[config.mk]
export PLATFORM = asap7
export DESIGN_NAME = stream_demux_n
export DESIGN_NICKNAME = d
export VERILOG_FILES = /design/src/rtl/stream_demux_n.sv
export SDC_FILE = /design/constraint.sdc
export NUM_CORES = 1
export LEC_CHECK = 0
export BUFFER_PORTS_ARGS = -buffer_cell BUFx2_ASAP7_75t_R
export CORE_MARGIN = 1.2
export CORE_UTILIZATION = 46
export CORNER = TC
export CTS_BUF_LIST = BUFx8_ASAP7_75t_R
export DETAILED_ROUTE_END_ITERATION = 8
export PLACE_DENSITY_LB_ADDON = 0.3
export SETUP_SLACK_MARGIN = 15.0
export SYNTH_ARGS = -nofsm -noshare
export SYNTH_HDL_FRONTEND = slang
export SYNTH_SLANG_ARGS = --single-unit
[constraint.sdc]
# times in ps, capacitances in fF
create_clock -name clk -period 220 [get_ports clk]
set_input_delay 33 -clock clk [delete_from_list [all_inputs] [get_ports clk]]
set_output_delay 33 -clock clk [all_outputs]
set_load 5 [all_outputs]
[src/rtl/stream_demux_n.sv]
// Registered 1:N stream demultiplexer with a one-beat buffer, broadcast delivery
// and a saturating counter for beats addressed to a nonexistent channel.
module stream_demux_n #(
    parameter int WIDTH = 8,
    parameter int NCH   = 4,
    parameter int SEL_W = $clog2(NCH),
    parameter int CNT_W = 8
) (
    input  logic             clk,
    input  logic             rst_n,
    input  logic             in_valid,
    output logic             in_ready,
    input  logic [WIDTH-1:0] in_data,
    input  logic [SEL_W-1:0] in_sel,
    input  logic             in_bcast,
    output logic [NCH-1:0]   out_valid,
    input  logic [NCH-1:0]   out_ready,
    output logic [WIDTH-1:0] out_data,
    output logic             busy,
    output logic [CNT_W-1:0] drop_cnt
);

    logic [NCH-1:0]   pending_reg;
    logic [NCH-1:0]   pending_next;
    logic [WIDTH-1:0] data_reg;
    logic [WIDTH-1:0] data_next;
    logic [CNT_W-1:0] drop_reg;
    logic [CNT_W-1:0] drop_next;

    logic [NCH-1:0]   sel_hit;
    logic [NCH-1:0]   target_mask;
    logic             target_ok;
    logic             last;
    logic             accept;

    // One-hot decode of in_sel; an out-of-range index yields an all-zero vector.
    generate
        for (genvar gi = 0; gi < NCH; gi++) begin : g_sel
            assign sel_hit[gi] = (in_sel == SEL_W'(gi));
        end
    endgenerate

    assign target_ok   = in_bcast | (|sel_hit);
    assign target_mask = in_bcast ? {NCH{1'b1}} : sel_hit;

    // The buffer frees up in the same cycle its last pending channel takes the beat.
    assign last     = ((pending_reg & ~out_ready) == '0);
    assign in_ready = last;
    assign accept   = in_valid & last;

    always_comb begin
        pending_next = pending_reg & ~out_ready;
        data_next    = data_reg;
        drop_next    = drop_reg;
        if (accept) begin
            if (target_ok) begin
                pending_next = target_mask;
                data_next    = in_data;
            end else begin
                pending_next = '0;
                if (!(&drop_reg)) begin
                    drop_next = drop_reg + CNT_W'(1);
                end
            end
        end
    end

    always_ff @(posedge clk or negedge rst_n) begin
        if (!rst_n) begin
            pending_reg <= '0;
            data_reg    <= '0;
            drop_reg    <= '0;
        end else begin
            pending_reg <= pending_next;
            data_reg    <= data_next;
            drop_reg    <= drop_next;
        end
    end

    assign out_valid = pending_reg;
    assign out_data  = data_reg;
    assign busy      = |pending_reg;
    assign drop_cnt  = drop_reg;

endmodule

# Word-level counts from Yosys, hierarchy flattened
# Cells that the tools add are included.
[classes]
n_addsub = 1
eq_ne = 3
mux = 3
n_bitwise = 6
n_reduce_logical = 7
[ops]
columns = ["op", "n"]
rows = [
  ["2-to-1 mux 4 bit", 3],
  ["adder 8 x 1 -> 8 bit, second input constant", 1],
  ["AND reduction 8 bit", 1],
  ["OR reduction 4 bit", 2],
  ["bitwise AND 4 bit", 1],
  ["== test 2 bit, second input constant", 2],
  ["logical NOT 4 bit", 1],
  ["inverter 4 bit", 1],
  ["AND reduction 3 bit", 1],
  ["== test 2 x 1 -> 1 bit, second input constant", 1],
  ["logical NOT 2 bit", 1],
  ["inverter 1 bit", 2],
  ["AND reduction 2 bit", 1],
  ["bitwise AND 1 bit", 1],
  ["OR 1 bit", 1],
]
[totals]
regBits = 20
inputBits = 18
out_inout_bits = 22

# Depth between registers and ports, before layout
[logic_depth]
word_depth = 5
mapped_depth = 4
ltp_nobuf = 3

# Least setup slack after synthesis
# Ideal clock, no wire load.
[synth_path]
path_kind = "register -> register"
startpoint = "register pending_reg[0], in the netlist out_valid[0]"
endpoint = "register data_reg[0], in the netlist out_data[0]"
setup_time_ps = 18.9
arrival_ps = 179.3
t_required_ps = 201.1
setup_slack_ps = 21.8
stages_incl_launch_ff = 5
cell_sequence = "DFFASRHQNx1 -> OA22x2 -> BUFx3 -> NAND2x2 -> OA21x2"
[synth_between]
elab_chain_len = 4
[synth_lines]
columns = ["element", "line", "rtl"]
rows = [
  ["start: declaration", "23", "logic [NCH-1:0] pending_reg;"],
  ["start signal: assignment", "74", "pending_reg <= pending_next;"],
  ["bitwise AND 4 bit", "47", "assign last = ((pending_reg & ~out_ready) == '0);"],
  ["logical NOT 4 bit", "47", ""],
  ["bitwise AND 1 bit", "49", "assign accept = in_valid & last;"],
  ["AND reduction 2 bit (no line)", "-", ""],
  ["end signal: assignment", "75", "data_reg <= data_next;"],
  ["end: declaration", "25", "logic [WIDTH-1:0] data_reg;"],
]
# Every way passes these cells.
# A chain may end at the register's enable or synchronous reset.

# Worst setup path after layout
[layout_path]
startpoint = "register pending_reg[0], in the netlist out_valid[0]"
endpoint = "output port in_ready"
[layout_between]
elab_chain_len = 2
[layout_lines]
columns = ["element", "line", "rtl"]
rows = [
  ["bitwise AND 4 bit", "47", ""],
  ["logical NOT 4 bit", "47", ""],
  ["end: declaration", "12", "output logic in_ready,"],
]
# Every way passes these cells.

==> qor.txt <==
critical-path maximum fanout -> 2
Setup TNS Final -> -7.60 ps
worst reg2reg endpoint -> out_data[6]
Worst path top cell family by delay -> compound AO/OA/AOI/OAI gates
commonest cells after routing, fill and taps aside -> BUFx2, INVx1, DFFASRHQNx1, TIEHIx1
slew margin rel. -> 83.7%
Rows -> 16
Worst Hold Class -> input pin to register
RSZ-0062 raised after global routing -> true
Fmax achieved -> 4.39 GHz
Yosys reg bits -> 12
Leak -> 0.0103 uW
post-synthesis compound-gate area fraction -> 23.3%
WL M2 -> 72 um
Inserted Diodes -> 0
CTS max path bufs -> 2
worst path arrival time -> 195 ps
peak supply drop -> 7.73 mV
xor and xnor area share after synthesis -> 0%
DRC -> 0
post-synthesis simple-gate area fraction -> 10.2%
Power per Cell Area -> 22000 nW/um^2
Worst-path clk slew -> 11 ps
Die Span X -> 6.90 um
Worst Skew -> 0.912 ps
Slowest-stage cell, CP -> DFFASRHQNx1
wire per inst -> 1.45 um
drt pass-1 iters -> 2
FF-to-FF path depth -> 5
synthesized-area fraction occupied by adder cells -> 0%
final worst slack -> -7.60 ps
chip height -> 6.90 um
Yosys top cell area share -> 48.8%
Slew Limit Fails -> 0
Area contributors post-synth -> DFFASRHQNx1, AO21x1, INVx1
Starting Density -> 48.7%
global-route wire length before repair -> 349 um
vias in the first global route -> 824
final worst path period share -> 103%
Synth area leader -> DFFASRHQNx1
Synth cell types -> 19
Routed WL -> 231 um
CTS Sinks -> 12
hpwl dp -> 175 um
core area -> 19.1 sq um
GRT overflow -> 0
DIE AREA -> 47.6 sq um
Critical Path Stages -> 3
Critical Path Sink Type -> primary output
vias -> 825
Worst path max stage delay -> 60 ps
# nets final -> 147
Critical Path Start Type -> register
Syn Inst Count -> 71
r2r setup slk -> 14 ps
Worst Path Required -> 187 ps
htree depth -> 1
largest family of logic cells by synthesized area -> compound AO/OA/AOI/OAI gates
average size of a mapped cell -> 0.131 sq um
outcome -> finished with violations
Final Hold Fails -> 0
Worst Tran Pin Value -> 52.2 ps
Finished Layout Cells -> 159
worst setup path end -> in_ready
share of cells above drive strength 1 -> 44.9%
Max Used Layer -> M5
WL M3 -> 107 um
Ports -> 40
remaining antenna violation count -> 0
crit path buf inv count -> 1
worst setup path class -> register to primary output
Root Buffer Master -> BUFx8
share of the yosys chip area belonging to registers -> 48.8%
failing checks -> negative setup slack
fin util -> 76.5%
Clk Latency, worst-skew pair -> 42 ps
port bufs -> 31
CP Launch Point -> out_valid[0]
Final Wtd Congestion -> 0.514
Synth warnings -> 1
RR Startpoint -> out_valid[2]
post-placement cell count -> 145
Synth-to-Final Area Change -> 57.1%
fillers -> 109
worst-path cell chain -> OA22x2, OA211x2, BUFx6f
Setup-failing EPs final -> 1
Mapped Area -> 9.32 sq um
largest net degree at the start of global routing -> 13
GRT Overall Usage -> 5.78%
CTS tree -> built
drt first-iter violations -> 23
M4 routed WL -> 24 um
vias per cell -> 5.19
leading cell type in the layout, fill and taps excluded -> BUFx2
total CTS buffers -> 3
min Tclk post-route -> 228 ps
Max Cap Viol -> 0
-- how the worst min path moves through the flow --
stage	start	to	depth (start not counted)
finish	out_ready[0]	out_valid[0]	2
detailed placement	rst_n	out_data[6]	1
global route	out_ready[0]	out_valid[0]	2
CTS	out_ready[0]	out_valid[0]	2
global placement	rst_n	out_data[1]	1
floorplan	rst_n	out_data[0]	0
-- power by group --
group	internal, uW	leakage, uW	switching (uW)
Combinational	70.3	0.00755	93.7
Clock	46.1	0.000716	20.9
Sequential	83.5	0.00204	7.36
-- sequential cells by signal (all words and copies together), names as in the netlist --
signal,count
out_data,8
out_valid,4
-- worst register-to-register path, stage delays in order, from the launching register on --
cell and delay, ps:
DFFASRHQNx1 60, BUFx3 26, OA221x2 50, BUFx6f 26, AND3x1 17, AO21x1 22
-- cell usage after synthesis (all sizes together) --
master / number
AND3: 7
AND4: 1
AO21: 10
AO32: 2
BUF: 10
DFFASRHQN: 12
INV: 17
NAND2: 1
OA21: 3
OA211: 1
OA22: 1
OA221: 1
OAI21: 1
OAI22: 1
OR2: 1
TIEHI: 1
TIELO: 1
-- cell families (layout without fill, tap and decap cells) --
group | count (synthesis) | count (layout)
buf+inv | 27 | 64
compound gates | 20 | 20
flops | 12 | 12
simple gates | 10 | 11
other cells | 2 | 20
-- per-layer routing --
| metal | GRT usage [%] | vias to the layer above |
|---|---|---|
| M2 | 10.4 | 412 |
| M5 | 4.93 | 0 |
| M6 | 0 | 0 |
| M4 | 2.83 | 28 |
| M3 | 10.6 | 70 |
| M1 | - | 315 |
| M7 | 0 | - |
-- final cells by class --
class	instances	area (sq um)	area share (%)
Tap cell	32	0.933	6.37
Inverter	17	0.773	5.28
Clock buffer	3	0.525	3.59
Timing Repair Buffer	44	3.72	25.4
Tie cell	20	0.875	5.98
Sequential cell	12	4.55	31.1
Multi-Input combinational cell	31	3.27	22.3
-- through the flow --
step                power, uW  hold WS [ps]  instance area [sq um]  setup WS (ps)
finish                    322          1.44                   14.6          -7.60
floorplan                 196          11.8                   10.1           21.8
CTS                       312          1.52                   14.0          -7.05
global placement          230          38.0                   12.7           21.0
detailed placement        232          38.1                   12.7           17.8
global route              333          1.61                   14.6          -11.1
-- timing repair --
item / 4_1_cts / 5_1_grt
setup buffers: 5 / 3
hold buffers: 1 / 0
hold endpoints to repair: 12 / 0
pin swaps: 3 / 10
endpoints found under the setup margin: 2 / 11
resized for setup: 8 / 8
cloned: 0 / 2
Power figures use the tool's default switching activity.
